--- src/rtl/serial_add_pkg.sv ---
// serial_add_pkg: shared FSM states, default width and counter sizing for the serial adder
package serial_add_pkg;

    typedef enum logic [1:0] {
        IDLE = 2'd0,
        RUN  = 2'd1,
        DONE = 2'd2
    } state_t;

    localparam int DEFAULT_WIDTH = 8;

    function automatic int cnt_w(input int w);
        return (w < 2) ? 1 : $clog2(w);
    endfunction

endpackage

--- src/rtl/serial_add_bit.sv ---
// serial_add_bit: combinational one-bit full-adder slice
module serial_add_bit (
    input  logic a,
    input  logic b,
    input  logic carry_in,
    output logic sum,
    output logic carry_out
);

    assign sum       = a ^ b ^ carry_in;
    assign carry_out = (a & b) | (a & carry_in) | (b & carry_in);

endmodule

--- src/rtl/serial_add_ctrl.sv ---
// serial_add_ctrl: bit-serial adder, one full-adder slice reused LSB first; SERIAL_ADD_SUB_EN adds a subtract port
module serial_add_ctrl
    import serial_add_pkg::*;
#(
    parameter int WIDTH = DEFAULT_WIDTH
) (
    input  logic             clk,
    input  logic             rst,
    input  logic             start,
    input  logic [WIDTH-1:0] a,
    input  logic [WIDTH-1:0] b,
    input  logic             carry_in,
`ifdef SERIAL_ADD_SUB_EN
    input  logic             sub,
`endif
    output logic             busy,
    output logic             done,
    output logic [WIDTH-1:0] sum,
    output logic             carry_out
);

    localparam int CW = cnt_w(WIDTH);

    state_t           r_state, w_next;
    logic [WIDTH-1:0] r_a, r_b, r_r, r_sum;
    logic             r_c, r_cout;
    logic [CW-1:0]    r_cnt;
    logic             w_accept, w_last, w_s, w_co, w_c_ld;
    logic [WIDTH-1:0] w_b_ld;

`ifdef SERIAL_ADD_SUB_EN
    assign w_b_ld = sub ? ~b : b;
    assign w_c_ld = sub | carry_in;
`else
    assign w_b_ld = b;
    assign w_c_ld = carry_in;
`endif

    assign w_accept  = start && (r_state == IDLE || r_state == DONE);
    assign w_last    = (r_state == RUN) && (r_cnt == CW'(WIDTH - 1));
    assign busy      = r_state == RUN;
    assign done      = r_state == DONE;
    assign sum       = r_sum;
    assign carry_out = r_cout;

    serial_add_bit u_bit (
        .a         (r_a[0]),
        .b         (r_b[0]),
        .carry_in  (r_c),
        .sum       (w_s),
        .carry_out (w_co)
    );

    // state register
    always_ff @(posedge clk) begin
        if (rst) r_state <= IDLE;
        else     r_state <= w_next;
    end

    // next state; any illegal encoding falls back to IDLE
    always_comb begin
        w_next = IDLE;
        case (r_state)
            IDLE:    w_next = w_accept ? RUN : IDLE;
            RUN:     w_next = w_last ? DONE : RUN;
            DONE:    w_next = w_accept ? RUN : IDLE;
            default: w_next = IDLE;
        endcase
    end

    // operand load, per-bit shift/carry, and result capture on the last bit
    always_ff @(posedge clk) begin
        if (rst) begin
            r_a    <= '0;
            r_b    <= '0;
            r_r    <= '0;
            r_c    <= 1'b0;
            r_cnt  <= '0;
            r_sum  <= '0;
            r_cout <= 1'b0;
        end else if (w_accept) begin
            r_a   <= a;
            r_b   <= w_b_ld;
            r_c   <= w_c_ld;
            r_cnt <= '0;
        end else if (r_state == RUN) begin
            r_a   <= r_a >> 1;
            r_b   <= r_b >> 1;
            r_c   <= w_co;
            r_r   <= {w_s, r_r[WIDTH-1:1]};
            r_cnt <= w_last ? '0 : r_cnt + CW'(1);
            if (w_last) begin
                r_sum  <= {w_s, r_r[WIDTH-1:1]};
                r_cout <= w_co;
            end
        end
    end

endmodule

--- config.mk ---
export PLATFORM = ihp-sg13g2
export DESIGN_NAME = serial_add_ctrl
export DESIGN_NICKNAME = d
export VERILOG_FILES = /design/src/rtl/serial_add_pkg.sv /design/src/rtl/serial_add_bit.sv /design/src/rtl/serial_add_ctrl.sv
export SDC_FILE = /design/constraint.sdc
export NUM_CORES = 1
export LEC_CHECK = 0
export ABC_AREA = 1
export ABC_CLOCK_PERIOD_IN_PS = 1600
export BUFFER_PORTS_ARGS = -buffer_cell sg13g2_buf_2
export CORE_MARGIN = 22
export CORE_UTILIZATION = 32
export DETAILED_ROUTE_END_ITERATION = 8
export PLACE_DENSITY = 0.61
export SETUP_SLACK_MARGIN = 0.5
export SYNTH_ARGS = -nofsm -noshare
export SYNTH_HDL_FRONTEND = slang
export SYNTH_SLANG_ARGS = --single-unit
--- constraint.sdc ---
create_clock -name clk -period 1.6 [get_ports clk]
set_clock_uncertainty 0.1 [all_clocks]
set_input_delay 0.24 -clock clk [delete_from_list [all_inputs] [get_ports clk]]
set_output_delay 0.24 -clock clk [all_outputs]
set_load 0.02 [all_outputs]
==> impl_metrics.env, run 1 <==
export IMPL_die_area_um2=20470
export IMPL_seq_area_frac_synth_pct=59.28
export IMPL_arrival_ps=740
export IMPL_finalCritPeriodShare_pct=67.21
export IMPL_via_per_inst=5.043
export IMPL_track_usage_pct=4.030
export IMPL_start_util_pct=32.32
export IMPL_antenna_found_initial=0
export IMPL_cp_end_kind="output pin"
export IMPL_busiest_layer="Metal2"
export IMPL_fin_crit_ps=1075
export IMPL_synth_top_area_cell="dfrbpq_1"
export IMPL_power_density_nw_per_um2=485.3
export IMPL_avgSynthCellArea_um2=16.80
export IMPL_cts_max_path_buffers=2
export IMPL_holdBufCountCts=0
export IMPL_final_area_um2=3988
export IMPL_synth_most_common_cell="nand2_1"
export IMPL_reg2reg_slack_ps=550
export IMPL_crit_required_ps=1260
export IMPL_crit_path_max_fanout=4
export IMPL_dr_pass1_iters=4
export IMPL_ys_ff_latch=38
export IMPL_yosysTopAreaCellShare_pct=59.28
export IMPL_whs_ps=107.5
export IMPL_dr_total_vias=1422
export IMPL_syn_to_final_growth_pct=26.98
export IMPL_finalSetupTns_ps=0
export IMPL_max_freq_ghz=0.9300
export IMPL_cts_root_buffer="buf_4"
export IMPL_rsz0062_at_grt="yes"
export IMPL_multi_input_area_um2=1112
export IMPL_syn_area_um2=3141
export IMPL_outcome="finished, final reports clean"
export IMPL_avgRoutedWirePerCell_um=20.45
export IMPL_grt_metal4_usage_pct=0
export IMPL_die_y_um=143.1
export IMPL_cap_violations=0
export IMPL_synth_cells=187
export IMPL_worstSkewPairLatency_ps=230
export IMPL_metal2_usage_pct=10.06
export IMPL_cts_tree="done"
export IMPL_dp_hpwl_mm=4.299
export IMPL_numCtsBuffers=9
export IMPL_antenna_cells=0
export IMPL_wirelength_mm=5.768
export IMPL_drcViolationCount=0
export IMPL_io_pins=31
export IMPL_gp_congestion=0.5002
export IMPL_grt_pass1_vias=1436
export IMPL_max_slew_margin_rel_pct=92.53
export IMPL_row_count=26
export IMPL_overflow=0
export IMPL_synth_commonest_cells="nand2_1 (41), dfrbpq_1 (38), a21oi_1 (28)"
export IMPL_grt_pass1_wl_mm=8.748
export IMPL_synth_cell_types=20
export IMPL_ant_nets=0
export IMPL_htree_levels=3
export IMPL_hold_viol_final=0
export IMPL_synthTopCellsByArea="dfrbpq_1 (59%), nand2_1 (9.5%), a21oi_1 (8.1%), a22oi_1 (5.5%), nor2_1 (3.7%)"
export IMPL_nFillCells=633
export IMPL_die_w_um=143.1
export IMPL_min_path_type="in2reg"
export IMPL_grt_util_metal3_pct=6.499
export IMPL_final_core_util_pct=41.04
export IMPL_slew_viol_final=0
export IMPL_leakagePower_uw=0.3690
export IMPL_tightest_slew_ps=187.4
export IMPL_grt_max_degree=9
export IMPL_start_kind="flop"
export IMPL_ir_drop_mv=2.296
export IMPL_layout_nets=302
export IMPL_drive_gt1_share_pct=21.63
export IMPL_port_buffers=30
export IMPL_ys_warn_count=1
export IMPL_cts_sinks=38
export IMPL_path_clk_slew_ps=40
export IMPL_drtIter0Drc=68
export IMPL_register_area_um2=1865
export IMPL_drv_fanout=0
export IMPL_ys_flop_type="dfrbpq_1"
export IMPL_coreArea_um2=9718
export IMPL_crit_type="reg2out"
export IMPL_finalSetupViolCount=0
export IMPL_taps=0
export IMPL_place_area_um2=3692
## worst max-delay path: stages, from the launching register on
cell      delay, ps
dfrbpq_2        220
inv_4            40
nor2_2           90
buf_8           100
buf_8            70
## where the power goes
part	internal [uW]	switching [uW]
registers	1340	18.8
logic	60.3	85.7
clock network	210	221
## cells by family after synthesis
group                     count (synthesis)  share of synthesized area [%]
DFF                                      38                          59.28
buffers and inverters                    21                          5.200
other                                     1                         0.2311
AOI/OAI and AO/OA                        51                          15.64
and+or+nand+nor                          75                          19.18
xor gates and xnor gates                  1                         0.4622
## cells in the final DEF (no fill, tap or decap)
cell type | synthesis | routed
inv_1 | 8 | 10
buf_8 | 1 | 3
a22oi_1 | 16 | 16
dfrbpq_1 | 38 | 36
inv_4 | 0 | 1
nand3_1 | 2 | 2
nor2b_1 | 3 | 3
o21ai_1 | 7 | 7
nand2_2 | 3 | 3
nor3_2 | 2 | 2
nand2b_1 | 1 | 1
buf_4 | 0 | 9
buf_2 | 5 | 34
xnor2_1 | 1 | 1
nor3_1 | 4 | 4
nor2_2 | 3 | 4
nand2_1 | 41 | 41
inv_2 | 4 | 3
dfrbpq_2 | 0 | 2
nor2_1 | 16 | 15
buf_1 | 3 | 19
tiehi | 1 | 38
a21oi_1 | 28 | 28
## metrics by stage
| stage | cells | setup WS [ps] | power [uW] |
|---|---|---|---|
| after floorplan | 224 | 676.6 | 1458 |
| after global placement | 259 | 463.2 | 1497 |
| after detailed placement | 259 | 411.5 | 1501 |
| after CTS | 273 | 460.8 | 1933 |
| after global routing | 282 | 472.0 | 1997 |
| final | 282 | 524.7 | 1935 |
## state kept, by name, indices dropped and copies added, names as in the netlist
register	count
carry_out	1
r_a	8
r_b	8
r_c	1
r_cnt	3
r_r	7
r_state	2
sum	8
## layer usage
metal	vias to the layer above	routed length (um)
Metal1	811	-
Metal2	596	3105
Metal3	15	2577
Metal4	0	85
Metal5	-	0
## layout make-up
type,instances,area share (%)
tie,38,6.915
inverter,12,1.911
clock buffer,9,3.276
sequential,38,46.77
multi-input combinational,127,27.89
timing repair buffer,56,12.97
clock inverter,2,0.2730
## repair_timing
item,CTS,global route
gates resized for setup,7,10
setup buffers,3,9
setup endpoints to repair,14,20
pin swaps,2,2
## worst paths after layout
path	to	depth (start not counted)	from
worst min register to register	r_r[1]$_SDFFE_PP0P_	2	r_r[1]$_SDFFE_PP0P_
worst max-delay path	busy	4	r_state[0]$_SDFF_PP0_
worst max register to register	sum[7]$_SDFFE_PP0P_	8	r_state[0]$_SDFF_PP0_
worst min-delay path	r_b[1]$_SDFFE_PP0P_	2	rst
No activity file was read; power rests on OpenSTA's default activity.
==> inputs of run 2 (changes only) <==
Settings changed: ABC_CLOCK_PERIOD_IN_PS 1600 to 900, PLACE_DENSITY 0.61 to 0.63.
Clock period 1.6 ns to 0.9 ns, I/O delays scaled along.
==> run 2 against run 1 <==
The run now ends with negative hold slack, negative setup slack unresolved. Global-route usage is 0.49 points higher. Utilization is 9.4 points higher. Routed wire length is 12% higher. Sequential share of layout area is 8.3 points lower. Final cell count is 11% higher. Count of clock-buffer cells in the layout is 5 higher.
==> impl_metrics.env, run 2 (same netlist as run 1, synthesis figures left out) <==
export IMPL_hold_viol_final=2
export IMPL_slew_viol_final=0
export IMPL_start_kind="flop"
export IMPL_crit_chain="inv_2 -> buf_8 -> nor2_2 -> buf_8"
export IMPL_fin_cells=312
export IMPL_cts_tree="done"
export IMPL_reg2reg_to="r_a[6]$_SDFFE_PP0P_"
export IMPL_holdCritStartpoint="rst"
export IMPL_min_to="r_c$_SDFFE_PP0P_"
export IMPL_final_common_cell="tiehi"
export IMPL_cts_sinks=38
export IMPL_die_w_um=143.1
export IMPL_whs_ps=-27.80
export IMPL_path_clk_slew_ps=40
export IMPL_dr_pass1_iters=4
export IMPL_grt_pass1_vias=1629
export IMPL_cp_slowest_cell="dfrbpq_2"
export IMPL_wirelength_mm=6.478
export IMPL_dp_cells=272
export IMPL_wl_metal4_um=58
export IMPL_reg2reg_from="r_state[0]$_SDFF_PP0_"
export IMPL_cp_end_kind="output pin"
export IMPL_overflow=0
export IMPL_crit_type="reg2out"
export IMPL_power_density_nw_per_um2=750.4
export IMPL_drcViolationCount=0
export IMPL_track_usage_pct=4.515
export IMPL_gp_congestion=0.5022
export IMPL_wl_metal2_mm=3.731
export IMPL_finalSetupViolCount=35
export IMPL_reg2reg_slack_ps=-60
export IMPL_p_total_uw=3675
export IMPL_crit_path_max_fanout=2
export IMPL_ant_nets=0
export IMPL_grt_max_degree=9
export IMPL_antenna_cells=0
export IMPL_fin_crit_ps=968.9
export IMPL_syn_to_final_growth_pct=55.92
export IMPL_row_count=26
export IMPL_layout_nets=327
export IMPL_drv_fanout=0
export IMPL_coreArea_um2=9718
export IMPL_hold_path_depth=2
export IMPL_htree_levels=3
export IMPL_finalCritPeriodShare_pct=107.7
export IMPL_antenna_found_initial=0
export IMPL_leakagePower_uw=0.3332
export IMPL_avgRoutedWirePerCell_um=20.76
export IMPL_r2r_cells=7
export IMPL_dr_total_vias=1525
export IMPL_grt_pass1_wl_mm=10.08
export IMPL_tightest_slew_ps=261.2
export IMPL_cpMostUsedCell="buf_8"
export IMPL_critPathMaxStageDelay_ps=200
export IMPL_ir_drop_mv=5.532
export IMPL_dp_hpwl_mm=4.559
export IMPL_die_y_um=143.1
export IMPL_min_path_type="in2reg"
export IMPL_taps=0
export IMPL_numCtsBuffers=9
export IMPL_cts_root_buffer="buf_4"
export IMPL_io_pins=31
export IMPL_port_buffers=30
export IMPL_wl_metal3_mm=2.687
export IMPL_max_freq_ghz=1.032
export IMPL_cts_max_path_buffers=2
export IMPL_layout_setup_ws_ps=-68.93
export IMPL_start_util_pct=32.32
export IMPL_mostFrequentLayoutCells="tiehi (38), nand2_2 (34), buf_1 (30)"
export IMPL_crit_required_ps=660
export IMPL_drtIter0Drc=66
export IMPL_arrival_ps=730
export IMPL_max_slew_margin_rel_pct=89.58
export IMPL_rsz0062_at_grt="yes"
export IMPL_outcome="complete, but fails checks"
export IMPL_die_area_um2=20470
export IMPL_violations="negative hold slack, negative setup slack"
export IMPL_via_per_inst=4.888
export IMPL_cap_violations=0
export IMPL_worstSkewPairLatency_ps=230
export IMPL_drive_gt1_share_pct=48.40
==> run 2: cell count changes in the layout (fill, tap and decap cells not counted), moves of 5 or more <==
cell      change
a21oi_1      -19
nand2_2      +31
buf_2         -6
buf_1        +11
nor2_1        -5
nor2_2        +5
nand2_1      -31
a21oi_2      +19
dfrbpq_2     +10
buf_8        +23
dfrbpq_1     -10
==> run 2: how the worst max path moves through the flow <==
stage | end | from | cells after the start | slack [ps]
4_1_cts | busy | r_state[0]$_SDFF_PP0_ | 4 | -60
5_1_grt | r_state[0]$_SDFF_PP0_ | r_state[0]$_SDFF_PP0_ | 7 | -120
2_1_floorplan | r_a[7]$_SDFFE_PP0P_ | r_state[0]$_SDFF_PP0_ | 6 | 30
3_5_place_dp | r_b[0]$_SDFFE_PP0P_ | r_state[0]$_SDFF_PP0_ | 5 | -80
6_report | done | r_state[1]$_SDFF_PP0_ | 4 | -70
3_3_place_gp | r_b[3]$_SDFFE_PP0P_ | r_state[0]$_SDFF_PP0_ | 5 | -50
==> run 2: critical path, delay by kind of cell, from the launching register on <==
family	cells	cell delay (ps)
DFF	1	200
buffers and inverters	3	210
and+or+nand+nor	1	90
==> run 2: power breakdown <==
part,total [uW],internal (uW),switching (uW)
clock,850,436,414
combinational,401,206,194
sequential,2420,2380,39.9
==> run 2: layout make-up <==
type	instances	area (um2)
Multi-Input combinational cell	127	1379
Sequential cell	38	1883
Fill cell	564	4821
Timing Repair Buffer	81	1109
Inverter	12	72.58
Tie cell	38	275.8
Clock buffer	14	166.9
Clock inverter	2	10.89
==> run 2: layer usage <==
layer | vias up | track usage [%] | share of wire (%)
Metal4 | 0 | 0 | 0.90
Metal3 | 12 | 6.781 | 41
Metal1 | 869 | - | -
Metal5 | - | 0 | 0
Metal2 | 644 | 11.94 | 58
==> run 2: stage by stage <==
stage | utilization (%) | setup TNS (ps) | area (um2) | worst slack (ps)
after floorplan | - | 0 | 3484 | 26.17
after global placement | 39.94 | -586.3 | 3881 | -48.48
after detailed placement | 39.94 | -1096 | 3881 | -79.44
after CTS | 48.67 | -957.4 | 4730 | -63.43
after global routing | 50.39 | -3547 | 4897 | -123.2
final | 50.39 | -1376 | 4897 | -68.93
==> run 2: timing repair <==
item,in CTS,in global routing
pin swaps,21,14
endpoints found under the setup margin,49,49
hold endpoints to repair,3,1
gates cloned,0,0
setup buffers,19,5
gates resized for setup,79,23
==> inputs of run 3 (changes only) <==
Settings changed: ABC_CLOCK_PERIOD_IN_PS 900 to 1000, CORE_ASPECT_RATIO set to 0.9, PLACE_DENSITY 0.63 to 0.61.
Clock period 0.9 ns to 1 ns, I/O delays scaled along.
==> run 3 against run 2 <==
The flow finishes with violations (negative setup slack). Via count up 2.0%. First-iteration DRC count is 9.1% lower. Largest cell class unchanged. Largest power group unchanged. Highest routed layer unchanged. Sequential share of layout area fell by 0.74 points.
==> impl_metrics.env, run 3 (same netlist as run 1, synthesis figures left out) <==
export IMPL_p_total_uw=3376
export IMPL_ant_nets=0
export IMPL_place_area_um2=3870
export IMPL_ir_drop_mv=4.902
export IMPL_min_path_type="in2reg"
export IMPL_cts_max_path_buffers=2
export IMPL_die_area_um2=20480
export IMPL_dp_hpwl_mm=4.558
export IMPL_power_density_nw_per_um2=676.2
export IMPL_drtIter0Drc=60
export IMPL_final_common_cell="tiehi"
export IMPL_grt_pass1_vias=1620
export IMPL_grt_max_degree=9
export IMPL_port_buffers=30
export IMPL_finalSetupViolCount=3
export IMPL_start_kind="flop"
export IMPL_cp_end_kind="flop"
export IMPL_layout_nets=323
export IMPL_io_pins=31
export IMPL_die_w_um=148.4
export IMPL_via_per_inst=5.052
export IMPL_outcome="complete, but fails checks"
export IMPL_start_util_pct=33.24
export IMPL_row_count=24
export IMPL_final_area_um2=4993
export IMPL_violations="negative setup slack"
export IMPL_register_area_um2=1883
export IMPL_antenna_cells=0
export IMPL_die_y_um=138.0
export IMPL_dr_pass1_iters=4
export IMPL_drv_fanout=0
export IMPL_avgRoutedWirePerCell_um=22.39
export IMPL_tightest_slew_ps=225.9
export IMPL_grt_pass1_wl_mm=10.24
export IMPL_mostFrequentLayoutCells="tiehi (38), nand2_2 (28), buf_2 (26), dfrbpq_1 (26), buf_8 (25)"
export IMPL_drive_gt1_share_pct=48.05
export IMPL_multi_input_area_um2=1361
export IMPL_gp_congestion=0.4752
export IMPL_htree_levels=3
export IMPL_cts_tree="done"
export IMPL_hold_viol_final=0
export IMPL_slew_viol_final=0
export IMPL_numCtsBuffers=9
export IMPL_wirelength_mm=6.896
export IMPL_leakagePower_uw=0.3153
export IMPL_nFillCells=536
export IMPL_dr_total_vias=1556
export IMPL_antenna_found_initial=0
export IMPL_path_clk_slew_ps=40
export IMPL_taps=0
export IMPL_cts_root_buffer="buf_4"
export IMPL_crit_required_ps=1000
export IMPL_max_slew_margin_rel_pct=90.99
export IMPL_crit_type="reg2reg"
export IMPL_syn_to_final_growth_pct=58.98
export IMPL_fin_crit_ps=1010
export IMPL_cap_violations=0
export IMPL_worstSkewPairLatency_ps=230
export IMPL_track_usage_pct=4.507
export IMPL_finalCritPeriodShare_pct=101.0
export IMPL_coreArea_um2=9449
export IMPL_cts_sinks=38
export IMPL_crit_path_max_fanout=5
export IMPL_arrival_ps=1010
export IMPL_overflow=0
export IMPL_drcViolationCount=0
export IMPL_place_ws_ps=18.49
export IMPL_max_freq_ghz=0.9896
export IMPL_layout_setup_ws_ps=-10.50
export IMPL_rsz0062_at_grt="yes"
## run 3: layout make-up
type / instances / share of cell area, %
sequential: 38 / 37.72
multi-input combinational: 127 / 27.25
timing repair buffer: 77 / 24.42
tie: 38 / 5.523
clock buffer: 14 / 3.343
inverter: 12 / 1.526
clock inverter: 2 / 0.2180
## run 3: repair_timing
action                                  4_1_cts  5_1_grt
pin swaps                                     6       16
setup buffers                                18        6
resized for setup                            54       52
endpoints found under the setup margin       49       49
hold buffers                                  0        0
## run 3: metal layers
metal   GRT usage (%)  wire, um  up-vias
Metal1              -         -      857
Metal2          11.78      4120      676
Metal3          6.764      2689       23
Metal4        0.04439        87        0
Metal5              0         0        -
## run 3: final timing paths
kind	start	endpoint	slack (ps)	cells after the start
min	b[7]	r_b[7]$_SDFFE_PP0P_	20	3
max	r_state[0]$_SDFF_PP0_	r_a[7]$_SDFFE_PP0P_	-10	8
max reg2reg	r_state[0]$_SDFF_PP0_	r_a[7]$_SDFFE_PP0P_	-10	8
min reg2reg	r_b[1]$_SDFFE_PP0P_	r_b[1]$_SDFFE_PP0P_	200	2
## run 3: worst max-delay path, stage by stage (launching register included)
cell and delay (ps):
dfrbpq_2 200, inv_2 30, nor2_2 120, buf_8 110, nor2_2 40, buf_8 100
buf_16 80, a22oi_1 70, nor2_1 40
## run 3: through the flow
stage / hold slack [ps] / TNS [ps] / instances / utilization, %
floorplan: 174.3 / 0 / 224 / -
global placement: 190.0 / 0 / 268 / 40.96
detailed placement: 193.1 / 0 / 268 / 40.96
CTS: 13.26 / 0 / 302 / 47.95
global route: 11.20 / -360.5 / 308 / 52.84
finish: 21.40 / -29.57 / 308 / 52.84
## run 3: report_power, final
part,total (uW),switching (uW),internal [uW]
logic,423,191,232
clock network,773,380,392
registers,2180,35.2,2150
